**src/rtl/trap_ctrl.sv**
```systemverilog
// Machine-mode interrupt entry / MRET return sequencer. Decides when a pending
// interrupt or an MRET may redirect the pipeline and emits one-cycle CSR-update pulses.
module trap_ctrl (
   input  logic        clk,
   input  logic        rst,
   input  logic        timer_irq,
   input  logic        ext_irq,
   input  logic        csr_mie,
   input  logic        csr_mtie,
   input  logic        csr_meie,
   input  logic [31:0] csr_mtvec,
   input  logic [31:0] csr_mepc,
   input  logic [31:0] resume_pc,
   input  logic        pipe_stall,
   input  logic        mret_ex,
   output logic        trap_timer,
   output logic        trap_ext,
   output logic        redirect,
   output logic [31:0] redirect_pc,
   output logic        flush,
   output logic        mepc_we,
   output logic [31:0] mepc_wdata,
   output logic        mcause_we,
   output logic [31:0] mcause_wdata,
   output logic        mstatus_trap,
   output logic        mstatus_ret,
   output logic        busy
);

   typedef enum logic [2:0] {
      ST_IDLE   = 3'd0,
      ST_WAIT   = 3'd1,
      ST_TAKE   = 3'd2,
      ST_RET    = 3'd3,
      ST_SETTLE = 3'd4
   } state_t;

   localparam logic [31:0] CAUSE_EXT = 32'h8000_000B;
   localparam logic [31:0] CAUSE_TMR = 32'h8000_0007;

   state_t      state_r;
   logic        pend_ext_s;
   logic        pend_tmr_s;
   logic        pending_s;

   logic        trap_timer_r;
   logic        trap_ext_r;
   logic        redirect_r;
   logic [31:0] redirect_pc_r;
   logic        flush_r;
   logic        mepc_we_r;
   logic [31:0] mepc_wdata_r;
   logic        mcause_we_r;
   logic [31:0] mcause_wdata_r;
   logic        mstatus_trap_r;
   logic        mstatus_ret_r;
   logic        busy_r;

   // External interrupts outrank the timer when both are pending.
   function automatic logic [31:0] cause_of(input logic ext_sel);
      if (ext_sel) begin
         cause_of = CAUSE_EXT;
      end else begin
         cause_of = CAUSE_TMR;
      end
   endfunction

   // Qualify the raw interrupt lines with their enables.
   always_comb begin
      pend_ext_s = ext_irq & csr_meie & csr_mie;
      pend_tmr_s = timer_irq & csr_mtie & csr_mie;
      pending_s  = pend_ext_s | pend_tmr_s;
   end

   // Sequencer state and every output register; pulses are set on the edge entering their state.
   always_ff @(posedge clk) begin
      if (rst) begin
         state_r        <= ST_IDLE;
         trap_timer_r   <= 1'b0;
         trap_ext_r     <= 1'b0;
         redirect_r     <= 1'b0;
         redirect_pc_r  <= 32'h0000_0000;
         flush_r        <= 1'b0;
         mepc_we_r      <= 1'b0;
         mepc_wdata_r   <= 32'h0000_0000;
         mcause_we_r    <= 1'b0;
         mcause_wdata_r <= 32'h0000_0000;
         mstatus_trap_r <= 1'b0;
         mstatus_ret_r  <= 1'b0;
         busy_r         <= 1'b0;
      end else begin
         trap_timer_r   <= 1'b0;
         trap_ext_r     <= 1'b0;
         redirect_r     <= 1'b0;
         flush_r        <= 1'b0;
         mepc_we_r      <= 1'b0;
         mcause_we_r    <= 1'b0;
         mstatus_trap_r <= 1'b0;
         mstatus_ret_r  <= 1'b0;
         case (state_r)
            ST_IDLE: begin
               if (mret_ex && !pipe_stall) begin
                  state_r       <= ST_RET;
                  redirect_pc_r <= csr_mepc;
                  redirect_r    <= 1'b1;
                  flush_r       <= 1'b1;
                  mstatus_ret_r <= 1'b1;
                  busy_r        <= 1'b1;
               end else if (pending_s && !pipe_stall) begin
                  state_r        <= ST_TAKE;
                  redirect_pc_r  <= {csr_mtvec[31:2], 2'b00};
                  mepc_wdata_r   <= resume_pc;
                  mcause_wdata_r <= cause_of(pend_ext_s);
                  trap_ext_r     <= pend_ext_s;
                  trap_timer_r   <= ~pend_ext_s;
                  redirect_r     <= 1'b1;
                  flush_r        <= 1'b1;
                  mepc_we_r      <= 1'b1;
                  mcause_we_r    <= 1'b1;
                  mstatus_trap_r <= 1'b1;
                  busy_r         <= 1'b1;
               end else if (pending_s) begin
                  state_r <= ST_WAIT;
                  busy_r  <= 1'b1;
               end else begin
                  state_r <= ST_IDLE;
                  busy_r  <= 1'b0;
               end
            end
            ST_WAIT: begin
               // A withdrawn interrupt abandons the wait without any trap.
               if (!pending_s) begin
                  state_r <= ST_IDLE;
                  busy_r  <= 1'b0;
               end else if (!pipe_stall) begin
                  state_r        <= ST_TAKE;
                  redirect_pc_r  <= {csr_mtvec[31:2], 2'b00};
                  mepc_wdata_r   <= resume_pc;
                  mcause_wdata_r <= cause_of(pend_ext_s);
                  trap_ext_r     <= pend_ext_s;
                  trap_timer_r   <= ~pend_ext_s;
                  redirect_r     <= 1'b1;
                  flush_r        <= 1'b1;
                  mepc_we_r      <= 1'b1;
                  mcause_we_r    <= 1'b1;
                  mstatus_trap_r <= 1'b1;
                  busy_r         <= 1'b1;
               end else begin
                  state_r <= ST_WAIT;
                  busy_r  <= 1'b1;
               end
            end
            ST_TAKE: begin
               state_r <= ST_SETTLE;
               busy_r  <= 1'b1;
            end
            ST_RET: begin
               state_r <= ST_SETTLE;
               busy_r  <= 1'b1;
            end
            ST_SETTLE: begin
               state_r <= ST_IDLE;
               busy_r  <= 1'b0;
            end
            default: begin
               state_r <= ST_IDLE;
               busy_r  <= 1'b0;
            end
         endcase
      end
   end

   assign trap_timer   = trap_timer_r;
   assign trap_ext     = trap_ext_r;
   assign redirect     = redirect_r;
   assign redirect_pc  = redirect_pc_r;
   assign flush        = flush_r;
   assign mepc_we      = mepc_we_r;
   assign mepc_wdata   = mepc_wdata_r;
   assign mcause_we    = mcause_we_r;
   assign mcause_wdata = mcause_wdata_r;
   assign mstatus_trap = mstatus_trap_r;
   assign mstatus_ret  = mstatus_ret_r;
   assign busy         = busy_r;

endmodule

```
**config.mk**
```make
export PLATFORM = asap7
export DESIGN_NAME = trap_ctrl
export DESIGN_NICKNAME = d
export VERILOG_FILES = /design/src/rtl/trap_ctrl.sv
export SDC_FILE = /design/constraint.sdc
export NUM_CORES = 1
export LEC_CHECK = 0
export ABC_AREA = 1
export BUFFER_PORTS_ARGS = -buffer_cell BUFx2_ASAP7_75t_R
export CORE_ASPECT_RATIO = 0.75
export CORE_UTILIZATION = 31
export CORNER = TC
export DETAILED_ROUTE_END_ITERATION = 10
export GPL_TIMING_DRIVEN = 0
export PLACE_DENSITY = 0.61
export SLEW_MARGIN = 5
export SYNTH_ARGS = -nofsm -noshare
export SYNTH_HDL_FRONTEND = slang
export SYNTH_SLANG_ARGS = --single-unit
```
**constraint.sdc**
```tcl
# times in ps, capacitances in fF
create_clock -name clk -period 663 [get_ports clk]
set_clock_uncertainty 20 [all_clocks]
set_input_delay 99.45 -clock clk [delete_from_list [all_inputs] [get_ports clk]]
set_output_delay 99.45 -clock clk [all_outputs]
set_load 5 [all_outputs]
```
==> results of run 1 <==
-- synth_stat cells --
| library cell | n |
|---|---|
| OR4x1_ASAP7_75t_R | 2 |
| AND3x1_ASAP7_75t_R | 2 |
| INVx1_ASAP7_75t_R | 82 |
| BUFx3_ASAP7_75t_R | 6 |
| INVx2_ASAP7_75t_R | 1 |
| AO21x1_ASAP7_75t_R | 2 |
| BUFx4_ASAP7_75t_R | 3 |
| BUFx6f_ASAP7_75t_R | 1 |
| NAND3x1_ASAP7_75t_R | 35 |
| TIELOx1_ASAP7_75t_R | 1 |
| AOI21x1_ASAP7_75t_R | 6 |
| AND4x1_ASAP7_75t_R | 1 |
| OAI21x1_ASAP7_75t_R | 93 |
| OA21x2_ASAP7_75t_R | 1 |
| NAND2x2_ASAP7_75t_R | 3 |
| NAND2x1_ASAP7_75t_R | 33 |
| NOR2x2_ASAP7_75t_R | 1 |
| NOR2x1_ASAP7_75t_R | 71 |
| DFFHQNx1_ASAP7_75t_R | 76 |
| AND2x2_ASAP7_75t_R | 64 |
| BUFx2_ASAP7_75t_R | 55 |
-- report_power, final --
part	switching, mW	leakage, nW	total (mW)	internal [mW]
logic	0.0750	50.7	0.126	0.0506
registers	0.00537	17.0	0.156	0.150
clock network	0.0546	3.73	0.129	0.0748
-- layout by cell type (no fill, tap or decap) --
cell                        n
AND2x2_ASAP7_75t_R         64
AND3x1_ASAP7_75t_R          2
AND4x1_ASAP7_75t_R          1
AO21x1_ASAP7_75t_R          2
AOI21x1_ASAP7_75t_R         6
BUFx2_ASAP7_75t_R         234
BUFx24_ASAP7_75t_R          3
BUFx3_ASAP7_75t_R           6
BUFx4_ASAP7_75t_R          12
BUFx4f_ASAP7_75t_R          1
BUFx6f_ASAP7_75t_R          1
CKINVDCx5p33_ASAP7_75t_R    1
DFFHQNx1_ASAP7_75t_R       76
INVx1_ASAP7_75t_R          82
INVx2_ASAP7_75t_R           1
INVx3_ASAP7_75t_R           1
INVx6_ASAP7_75t_R           1
NAND2x1_ASAP7_75t_R        33
NAND2x2_ASAP7_75t_R         3
NAND3x1_ASAP7_75t_R        35
NOR2x1_ASAP7_75t_R         71
NOR2x2_ASAP7_75t_R          1
OA21x2_ASAP7_75t_R          1
OAI21x1_ASAP7_75t_R        93
OR4x1_ASAP7_75t_R           2
TIELOx1_ASAP7_75t_R        27
-- final cells by class --
type                            instances  area, um2
Buffer                                 65       4.99
Clock buffer                           13       2.35
Clock inverter                          3      0.510
Fill cell                            1073        117
Inverter                               83       3.65
Multi-Input combinational cell        314       33.2
Sequential cell                        76       22.2
Tap cell                               90       2.62
Tie cell                               27       1.18
Timing Repair Buffer                  179       13.0
-- worst register-to-register path, stage by stage, from the launching register on --
cell and delay, ps:
DFFHQNx1_ASAP7_75t_R 77, NAND2x2_ASAP7_75t_R 32, AOI21x1_ASAP7_75t_R 33, AOI21x1_ASAP7_75t_R 53, BUFx2_ASAP7_75t_R 58, OAI21x1_ASAP7_75t_R 18, NOR2x1_ASAP7_75t_R 12
-- per-layer routing --
layer  vias up  routed length, um  global-route usage [%]
M1        2021                  -                       -
M2        2378                655                    16.5
M3         297                592                    11.1
M4         145                172                    4.04
M5           4                132                    3.67
M6           0                  0                       0
M7           -                  0                       0
-- state kept, by name (all words and copies together) (netlist names) --
name          cells
mepc_wdata       32
redirect_pc      32
mcause_wdata      3
state_r           3
busy              1
flush             1
mstatus_ret       1
mstatus_trap      1
trap_ext          1
trap_timer        1
-- cell families (layout without fill, tap and decap cells) --
| family | after synthesis | after routing | synth area share (%) |
|---|---|---|---|
| buf+inv | 148 | 343 | 13.5 |
| other cells | 1 | 27 | 0.0683 |
| compound gates | 102 | 102 | 18.5 |
| simple gates | 212 | 212 | 33.4 |
| flops | 76 | 76 | 34.6 |
-- metrics by stage --
stage	worst slack, ps	util, %
5_1_grt	326	41.7
2_1_floorplan	351	-
6_report	348	41.7
3_3_place_gp	282	40.3
3_5_place_dp	281	40.3
4_1_cts	339	41.7
-- final timing paths --
check / start / to
hold reg to reg: mcause_wdata[1] / mcause_wdata[1]
setup reg to reg: state_r[1] / redirect_pc[2]
setup / recovery: state_r[1] / redirect_pc[2]
hold / removal: resume_pc[31] / mepc_wdata[31]
==> results_tabular.tex, run 1 <==
\begin{tabular}{lr}
\hline
Metric & Value \\
\hline
\multicolumn{2}{l}{\textbf{STA}} \\
Count of final setup violators & 0 \\
Max-slew headroom at the worst pin & just under 70\% \\
Worst hold slack & between 30 and 40 ps \\
Final worst-path cycle share & 47.6\% \\
Slew Viols, Final & 0 \\
Slew @ Worst Pin & 104 ps \\
Final Hold Viols & 0 \\
Clock period minus final worst setup slack & 315 ps \\
Maximum clock frequency & 3170 MHz \\
Setup repair after global routing missed its margin & false \\
Setup Total Neg Slack & 0 ps \\
\multicolumn{2}{l}{\textbf{Worst setup path}} \\
Dominant cell type by count on the critical path & AOI21x1\_ASAP7\_75t\_R \\
Cells on worst reg2reg path & 6 \\
Standard cell with the maximum stage delay on the critical path & DFFHQNx1\_ASAP7\_75t\_R \\
Stages on the worst setup path & 6 \\
Data arrival time of the worst path & 347 ps \\
Endpoint type of the worst setup path & flip-flop \\
Crit path buffers/inverters & 1 \\
Critical path required time & 695 ps \\
Delay of the slowest critical-path stage & 77 ps \\
Setup crit start kind & flip-flop \\
R2r setup slk & 348 ps \\
Worst-path maximum fanout & 10 \\
Cell Chain, Critical Path & NAND2x2 > AOI21x1 > AOI21x1 > BUFx2 > OAI21x1 > NOR2x1 \\
Family with the most delay on the worst path & compound AO/OA/AOI/OAI gates \\
Category of the critical setup timing path & reg -> reg \\
\multicolumn{2}{l}{\textbf{Placement}} \\
IO Port Bufs & roughly 180 \\
Half-perimeter wire length after detailed placement & 1270 um \\
Cell Area, Placed & 80.8 um2 \\
RD Place Congestion & between 0.5 and 0.6 \\
Placed Instances & 834 \\
\multicolumn{2}{l}{\textbf{Routing}} \\
Drt first-iter violations & 21 \\
DRC errors left & 0 \\
Via density per instance & 5.70 \\
Routed wire length & 1550 um \\
Remaining number of nets flagged by the antenna check after routing & 0 \\
Routed WL per cell & between 1.5 and 2 um \\
TritonRoute pass-1 iters & 3 \\
Total via count after detailed routing & 4845 \\
\multicolumn{2}{l}{\textbf{Clock tree}} \\
Cell at the root of the clock tree & BUFx4\_ASAP7\_75t\_R \\
Clk pin slew, worst setup/hold paths & 28 ps \\
Bufs on Longest Clock Path & 2 \\
Clock tree from TritonCTS & done \\
Source-to-sink clock delay at the later pin of the worst-skew pair & 65 ps \\
Number of buffers inserted by hold repair at cts & 0 \\
CTS Sinks & 76 \\
H-tree depth reported by CTS & 3 \\
Number of clock buffers inserted by TritonCTS & 9 \\
Post-CTS sizing & 0 \\
Post-CTS setup-driven buffer insertion count & 0 \\
\multicolumn{2}{l}{\textbf{Floorplanning}} \\
FP Rows & between 40 and 50 \\
IO Count & 210 \\
Die area & $\sim$270 um2 \\
Core Region & 201 um2 \\
Floorplan die width & about 19 um \\
Height of the chip & 14.4 um \\
Initial Util & 31.9\% \\
\multicolumn{2}{l}{\textbf{Synthesis}} \\
Combined area of all synthesized cells & 64.0 um2 \\
Register area share after synthesis & around 35\% \\
Cell type with the largest total area after synthesis & DFFHQNx1\_ASAP7\_75t\_R \\
Area share of the largest cell type after synthesis & about a third \\
Number of library cell types mapped by synthesis & 21 \\
Number of synthesis warnings & 1 \\
Top post-synthesis cells by area & DFFHQNx1\_ASAP7\_75t\_R (35\%), OAI21x1\_ASAP7\_75t\_R (17\%), NOR2x1\_ASAP7\_75t\_R (9.7\%), NAND3x1\_ASAP7\_75t\_R (8.8\%), AND2x2\_ASAP7\_75t\_R (8.7\%) \\
Cell count after synthesis & about 540 \\
Average instance area after synthesis & 0.119 um2 \\
Register bit count reported by yosys & 76 \\
\multicolumn{2}{l}{\textbf{Run status}} \\
Outcome & complete, no violations \\
\multicolumn{2}{l}{\textbf{GRT}} \\
Number of global-route vias before repair & 4609 \\
Maximum number of pins on one net before global-route repair & 15 \\
Grt total ovfl & 0 \\
Overall global routing resource usage & 7.08\% \\
Global-route wire length before repair & $\sim$2400 um \\
\multicolumn{2}{l}{\textbf{Layout}} \\
Net total in the final layout & 860 \\
Antenna diode instance count & 0 \\
Final cell count without fillers & 850 \\
Fraction of layout instances using a drive strength above 1 & 43.4\% \\
Area growth from synthesis to layout & 30.7\% \\
Finished layout cell area & $\sim$84 um2 \\
\multicolumn{2}{l}{\textbf{Power}} \\
Leakage power total & 71.4 nW \\
Maximum vdd drop & 2.00 mV \\
Overall Power & around 0.4 mW \\
Pwr Density & 4910 mW/mm2 \\
\multicolumn{2}{l}{\textbf{Worst hold path}} \\
Worst Hold Path Cells & 3 \\
Type of the tightest min-delay check & in -> reg \\
\multicolumn{2}{l}{\textbf{Run}} \\
Max-cap viol count & 0 \\
\hline
\end{tabular}
(Power assumes the default switching activity.)
==> run 2: changes to the inputs <==
clock period = 308 ps   (was 663 ps; I/O delays follow)
==> results_tabular.tex, run 2 (synthesis gave the netlist of run 1 again) <==
\begin{tabular}{lr}
\hline
Metric & Value \\
\hline
\multicolumn{2}{l}{\textbf{Run}} \\
Max-cap viol count & 0 \\
\multicolumn{2}{l}{\textbf{Layout}} \\
Fill cell total of the finished layout & roughly 1100 \\
Fraction of layout instances using a drive strength above 1 & 50.4\% \\
Net total in the final layout & 965 \\
Antenna diode instance count & 0 \\
Finished layout cell area & 91.5 um2 \\
Most frequent standard cell in the layout excluding fill and tap cells & BUFx2\_ASAP7\_75t\_R \\
Area of the multi-input gates & 33.2 um2 \\
Area growth from synthesis to layout & 42.9\% \\
Reg area & 22.2 um2 \\
Commonest cells after routing, fill and taps aside & BUFx2\_ASAP7\_75t\_R (335), OAI21x1\_ASAP7\_75t\_R (93), INVx1\_ASAP7\_75t\_R (82), DFFHQNx1\_ASAP7\_75t\_R (75), NOR2x1\_ASAP7\_75t\_R (71) \\
\multicolumn{2}{l}{\textbf{Power}} \\
Maximum vdd drop & 4.40 mV \\
Pwr Density & 9930 mW/mm2 \\
Leakage power total & 79.1 nW \\
\multicolumn{2}{l}{\textbf{GRT}} \\
Grt total ovfl & 0 \\
Number of global-route vias before repair & 5143 \\
Maximum number of pins on one net before global-route repair & 15 \\
Global-route wire length before repair & 2530 um \\
Overall global routing resource usage & 7.38\% \\
\multicolumn{2}{l}{\textbf{Routing}} \\
Total via count after detailed routing & approximately 5300 \\
Via density per instance & 5.53 \\
Routed WL per cell & 1.69 um \\
Remaining number of nets flagged by the antenna check after routing & 0 \\
Drt first-iter violations & 30 \\
Routed wire length & 1610 um \\
TritonRoute pass-1 iters & 4 \\
DRC errors left & 0 \\
\multicolumn{2}{l}{\textbf{Worst setup path}} \\
Worst-path maximum fanout & 10 \\
Setup crit start kind & flip-flop \\
Data arrival time of the worst path & 327 ps \\
Endpoint type of the worst setup path & flip-flop \\
Critical path required time & about 340 ps \\
Category of the critical setup timing path & reg -> reg \\
\multicolumn{2}{l}{\textbf{Floorplanning}} \\
Initial Util & 31.9\% \\
Core Region & 201 um2 \\
Height of the chip & 14.4 um \\
FP Rows & 45 \\
Die area & 269 um2 \\
Floorplan die width & roughly 19 um \\
IO Count & 210 \\
\multicolumn{2}{l}{\textbf{Clock tree}} \\
Cell at the root of the clock tree & BUFx4\_ASAP7\_75t\_R \\
Clk pin slew, worst setup/hold paths & 28 ps \\
Source-to-sink clock delay at the later pin of the worst-skew pair & 64 ps \\
Bufs on Longest Clock Path & 2 \\
H-tree depth reported by CTS & 3 \\
Clock tree from TritonCTS & done \\
Number of clock buffers inserted by TritonCTS & 9 \\
CTS Sinks & 76 \\
\multicolumn{2}{l}{\textbf{STA}} \\
Clock period minus final worst setup slack & 295 ps \\
Final worst-path cycle share & 95.7\% \\
Maximum clock frequency & 3390 MHz \\
Setup Total Neg Slack & 0 ps \\
Setup repair after global routing missed its margin & false \\
Count of final setup violators & 0 \\
Max-slew headroom at the worst pin & between 60 and 70\% \\
Final Hold Viols & 0 \\
Slew @ Worst Pin & 105 ps \\
Slew Viols, Final & 0 \\
\multicolumn{2}{l}{\textbf{Run status}} \\
Outcome & complete, no violations \\
\multicolumn{2}{l}{\textbf{Placement}} \\
IO Port Bufs & 179 \\
Cell Area, Placed & 80.8 um2 \\
RD Place Congestion & 0.552 \\
Half-perimeter wire length after detailed placement & between 1000 and 1500 um \\
\multicolumn{2}{l}{\textbf{Worst hold path}} \\
Type of the tightest min-delay check & in -> reg \\
\hline
\end{tabular}
## run 2: through the flow
step	setup WS (ps)	std cells	hold WS, ps	total power [mW]	util (%)
final	13.1	955	2.26	0.909	45.6
after global routing	1.23	955	0.241	0.940	45.6
after CTS	5.41	952	0.909	0.917	45.4
after detailed placement	-21.0	834	34.5	0.620	40.3
after global placement	-19.7	834	33.8	0.620	40.3
after floorplan	28.2	565	32.1	0.551	-
## run 2: final timing paths
kind,start,to,slack [ps],cells past startpoint
min,csr_mepc[22],redirect_pc[22],2,5
max,state_r[1],mepc_wdata[22],13,7
min reg2reg,mcause_wdata[1],mcause_wdata[1],34,1
max reg2reg,state_r[1],mepc_wdata[22],13,7
## run 2: layer usage
layer	vias up	track usage, %	wire (um)
M7	-	0	0
M6	0	0	0
M5	2	2.93	104
M4	132	3.59	149
M3	290	12.8	675
M2	2625	17.2	684
M1	2231	-	-
## run 2: what timing repair did
item / CTS / global route
pin swaps: 1 / 0
setup endpoints to repair: 31 / 39
hold endpoints to repair: 68 / 2
resized for setup: 0 / 1
hold buffers: 99 / 2
setup buffers: 3 / 1
## run 2: area by class of cell
| cell class | instances | area share [%] |
|---|---|---|
| well taps | 90 | 2.87 |
| inverters | 83 | 3.98 |
| clock inverters | 3 | 0.558 |
| repair buffers | 284 | 22.8 |
| flip-flops and latches | 76 | 24.2 |
| tie cells | 27 | 1.29 |
| plain buffers | 65 | 5.45 |
| clock buffers | 13 | 2.57 |
| multi-input cells | 314 | 36.3 |
## run 2: worst max-delay path, stage by stage (launching register included)
cell                  delay [ps]
DFFHQNx2_ASAP7_75t_R          76
NAND2x2_ASAP7_75t_R           29
AOI21x1_ASAP7_75t_R           32
NAND2x2_ASAP7_75t_R           33
BUFx3_ASAP7_75t_R             34
BUFx6f_ASAP7_75t_R            28
OAI21x1_ASAP7_75t_R           13
NOR2x1_ASAP7_75t_R            13
## run 2: power by group
| group | leakage [nW] | total, mW | internal [mW] | switching [mW] |
|---|---|---|---|---|
| clock network | 3.73 | 0.278 | 0.161 | 0.117 |
| registers | 17.0 | 0.335 | 0.324 | 0.0115 |
| logic | 58.3 | 0.296 | 0.127 | 0.168 |
| total | 79.1 | 0.909 | 0.612 | 0.297 |
==> run 3: changes to the inputs <==
ABC_AREA = unset   (was 1)
CTS_CLUSTER_SIZE = 10   (was unset)
PLACE_DENSITY = 0.63   (was 0.61)
==> results_tabular.tex, run 3 <==
\begin{tabular}{lr}
\hline
Metric & Value \\
\hline
\multicolumn{2}{l}{\textbf{Worst hold path}} \\
Worst Hold Path Cells & 4 \\
Type of the tightest min-delay check & in -> reg \\
\multicolumn{2}{l}{\textbf{Routing}} \\
Routed wire length & 1470 um \\
DRC errors left & 0 \\
Routed WL per cell & 1.93 um \\
Via density per instance & 6.16 \\
Total via count after detailed routing & 4685 \\
Remaining number of nets flagged by the antenna check after routing & 0 \\
Drt first-iter violations & 74 \\
TritonRoute pass-1 iters & 3 \\
\multicolumn{2}{l}{\textbf{Floorplanning}} \\
Height of the chip & 13.5 um \\
IO Count & 210 \\
Initial Util & 31.5\% \\
FP Rows & 42 \\
Core Region & 173 um2 \\
Die area & 234 um2 \\
Floorplan die width & approximately 17 um \\
\multicolumn{2}{l}{\textbf{Synthesis}} \\
Most instantiated flip-flop cell in the synthesis netlist & DFFHQNx1\_ASAP7\_75t\_R \\
Number of library cell types mapped by synthesis & 23 \\
Combined area of all synthesized cells & roughly 55 um2 \\
Cell type with the largest total area after synthesis & DFFHQNx1\_ASAP7\_75t\_R \\
Cell count after synthesis & 449 \\
Most numerous cell types in the synthesized netlist & INVx1\_ASAP7\_75t\_R (82), DFFHQNx1\_ASAP7\_75t\_R (76), OA211x2\_ASAP7\_75t\_R (67), BUFx2\_ASAP7\_75t\_R (60), AND2x2\_ASAP7\_75t\_R (36) \\
Average instance area after synthesis & 0.122 um2 \\
Top post-synthesis cells by area & DFFHQNx1\_ASAP7\_75t\_R (41\%), OA211x2\_ASAP7\_75t\_R (14\%), BUFx2\_ASAP7\_75t\_R (8.0\%), AO22x1\_ASAP7\_75t\_R (7.2\%), INVx1\_ASAP7\_75t\_R (6.6\%) \\
Async set-reset flop share out of synthesis & 0\% \\
Register area share after synthesis & 40.6\% \\
Register bit count reported by yosys & 76 \\
Most used standard cell by instance count after synthesis & INVx1\_ASAP7\_75t\_R \\
Number of synthesis warnings & 1 \\
Area share of the largest cell type after synthesis & 40.6\% \\
\multicolumn{2}{l}{\textbf{Power}} \\
Maximum vdd drop & around 3.8 mV \\
Internal Power & 0.489 mW \\
Clock network fraction of total power & 26.1\% \\
Proportion of total power due to net switching & 30.4\% \\
Sequential group share of total power & 46.0\% \\
Psw & about 0.21 mW \\
Pwr Density & 9590 mW/mm2 \\
Combinational share of power & 27.9\% \\
Overall Power & around 0.70 mW \\
Leakage power total & 72.1 nW \\
\multicolumn{2}{l}{\textbf{Worst setup path}} \\
Endpoint type of the worst setup path & flip-flop \\
Category of the critical setup timing path & reg -> reg \\
Data arrival time of the worst path & 328 ps \\
Cells on worst reg2reg path & 5 \\
Worst-path maximum fanout & 10 \\
Setup crit start kind & flip-flop \\
Critical path required time & 341 ps \\
\multicolumn{2}{l}{\textbf{Run status}} \\
Outcome & complete, no violations \\
\multicolumn{2}{l}{\textbf{Layout}} \\
Antenna diode instance count & 0 \\
Fraction of layout instances using a drive strength above 1 & roughly 61\% \\
Area growth from synthesis to layout & 34.4\% \\
Finished layout cell area & 73.4 um2 \\
Final core area utilization & between 40\% and 50\% \\
Net total in the final layout & between 700 and 800 \\
Most frequent standard cell in the layout excluding fill and tap cells & BUFx2\_ASAP7\_75t\_R \\
Commonest cells after routing, fill and taps aside & BUFx2\_ASAP7\_75t\_R (247), INVx1\_ASAP7\_75t\_R (82), DFFHQNx1\_ASAP7\_75t\_R (76), OA211x2\_ASAP7\_75t\_R (67), AND2x2\_ASAP7\_75t\_R (36) \\
\multicolumn{2}{l}{\textbf{Placement}} \\
IO Port Bufs & 179 \\
Half-perimeter wire length after detailed placement & 1170 um \\
Cell Area, Placed & 71.2 um2 \\
RD Place Congestion & 0.543 \\
Setup slack at placement & 4.76 ps \\
\multicolumn{2}{l}{\textbf{Clock tree}} \\
H-tree depth reported by CTS & 3 \\
CTS Sinks & 76 \\
Clk pin slew, worst setup/hold paths & 24 ps \\
Bufs on Longest Clock Path & 2 \\
Post-CTS sizing & 0 \\
Cell at the root of the clock tree & BUFx4\_ASAP7\_75t\_R \\
Source-to-sink clock delay at the later pin of the worst-skew pair & 64 ps \\
Clock tree from TritonCTS & done \\
Number of clock buffers inserted by TritonCTS & 9 \\
\multicolumn{2}{l}{\textbf{GRT}} \\
Global-route wire length before repair & 2220 um \\
Maximum number of pins on one net before global-route repair & 13 \\
Number of global-route vias before repair & 4624 \\
Overall global routing resource usage & 7.54\% \\
Grt total ovfl & 0 \\
\multicolumn{2}{l}{\textbf{STA}} \\
Clock period minus final worst setup slack & 295 ps \\
Slew Viols, Final & 0 \\
Final worst-path cycle share & 95.8\% \\
Setup repair after global routing missed its margin & false \\
Setup Total Neg Slack & 0 ps \\
Count of final setup violators & 0 \\
Max-slew headroom at the worst pin & 81.6\% \\
Maximum clock frequency & 3390 MHz \\
Final Hold Viols & 0 \\
Slew @ Worst Pin & 58.8 ps \\
Post-layout worst setup margin & 12.8 ps \\
\multicolumn{2}{l}{\textbf{Run}} \\
Max-cap viol count & 0 \\
\hline
\end{tabular}
-- run 3: layer usage --
metal / share of wire, % / wire length [um] / vias up / global-route usage (%)
M1: - / - / 1882 / -
M2: 41 / 607 / 2364 / 17.0
M3: 40 / 583 / 327 / 12.7
M4: 12 / 172 / 112 / 4.08
M5: 7.2 / 105 / 0 / 3.61
M6: 0 / 0 / 0 / 0
M7: 0 / 0 / - / 0
-- run 3: layout make-up --
class | instances | area [um2]
fillers | 925 | 99.9
multi-input cells | 226 | 23.8
flip-flops and latches | 76 | 22.2
repair buffers | 187 | 13.6
plain buffers | 64 | 4.96
inverters | 82 | 3.59
well taps | 84 | 2.45
clock buffers | 12 | 1.31
tie cells | 27 | 1.18
clock inverters | 3 | 0.248
-- run 3: kinds of logic (layout without fill, tap and decap cells) --
group / count (synthesis) / count (layout) / synth area share [%]
compound gates: 109 / 109 / 24.7
buf+inv: 146 / 348 / 15.7
flops: 76 / 76 / 40.6
other cells: 1 / 27 / 0.0802
simple gates: 117 / 117 / 18.9
-- run 3: power by group through the flow --
stage               logic, mW  clock network, mW  registers [mW]
finish                  0.196              0.183           0.324
global route            0.205              0.197           0.325
CTS                     0.197              0.188           0.324
detailed placement      0.195                  0           0.336
global placement        0.194                  0           0.336
floorplan               0.139                  0           0.336
-- run 3: final timing paths --
check	start	end	slack, ps
hold reg to reg	mcause_wdata[2]	mcause_wdata[2]	39
setup / recovery	state_r[2]	redirect_pc[26]	13
hold / removal	rst	mcause_wdata[2]	5
setup reg to reg	state_r[2]	redirect_pc[26]	13
-- run 3: critical path, stage by stage, from the launching register on --
cell,delay (ps)
DFFHQNx1_ASAP7_75t_R,69
AND2x2_ASAP7_75t_R,33
AND4x1_ASAP7_75t_R,54
BUFx2_ASAP7_75t_R,44
OA31x2_ASAP7_75t_R,34
OA31x2_ASAP7_75t_R,27
-- run 3: repair_timing --
action                                  in CTS  in global routing
endpoints found under the setup margin       0                  1
hold buffers                                 6                  1
hold endpoints to repair                     6                  1
setup buffers                                0                  1
-- run 3: per-stage QoR --
| step | hold WS (ps) | cells |
|---|---|---|
| after floorplan | 21.9 | 475 |
| after global placement | 38.4 | 738 |
| after detailed placement | 39.4 | 738 |
| after CTS | 0.720 | 759 |
| after global routing | 1.88 | 761 |
| final | 4.87 | 761 |
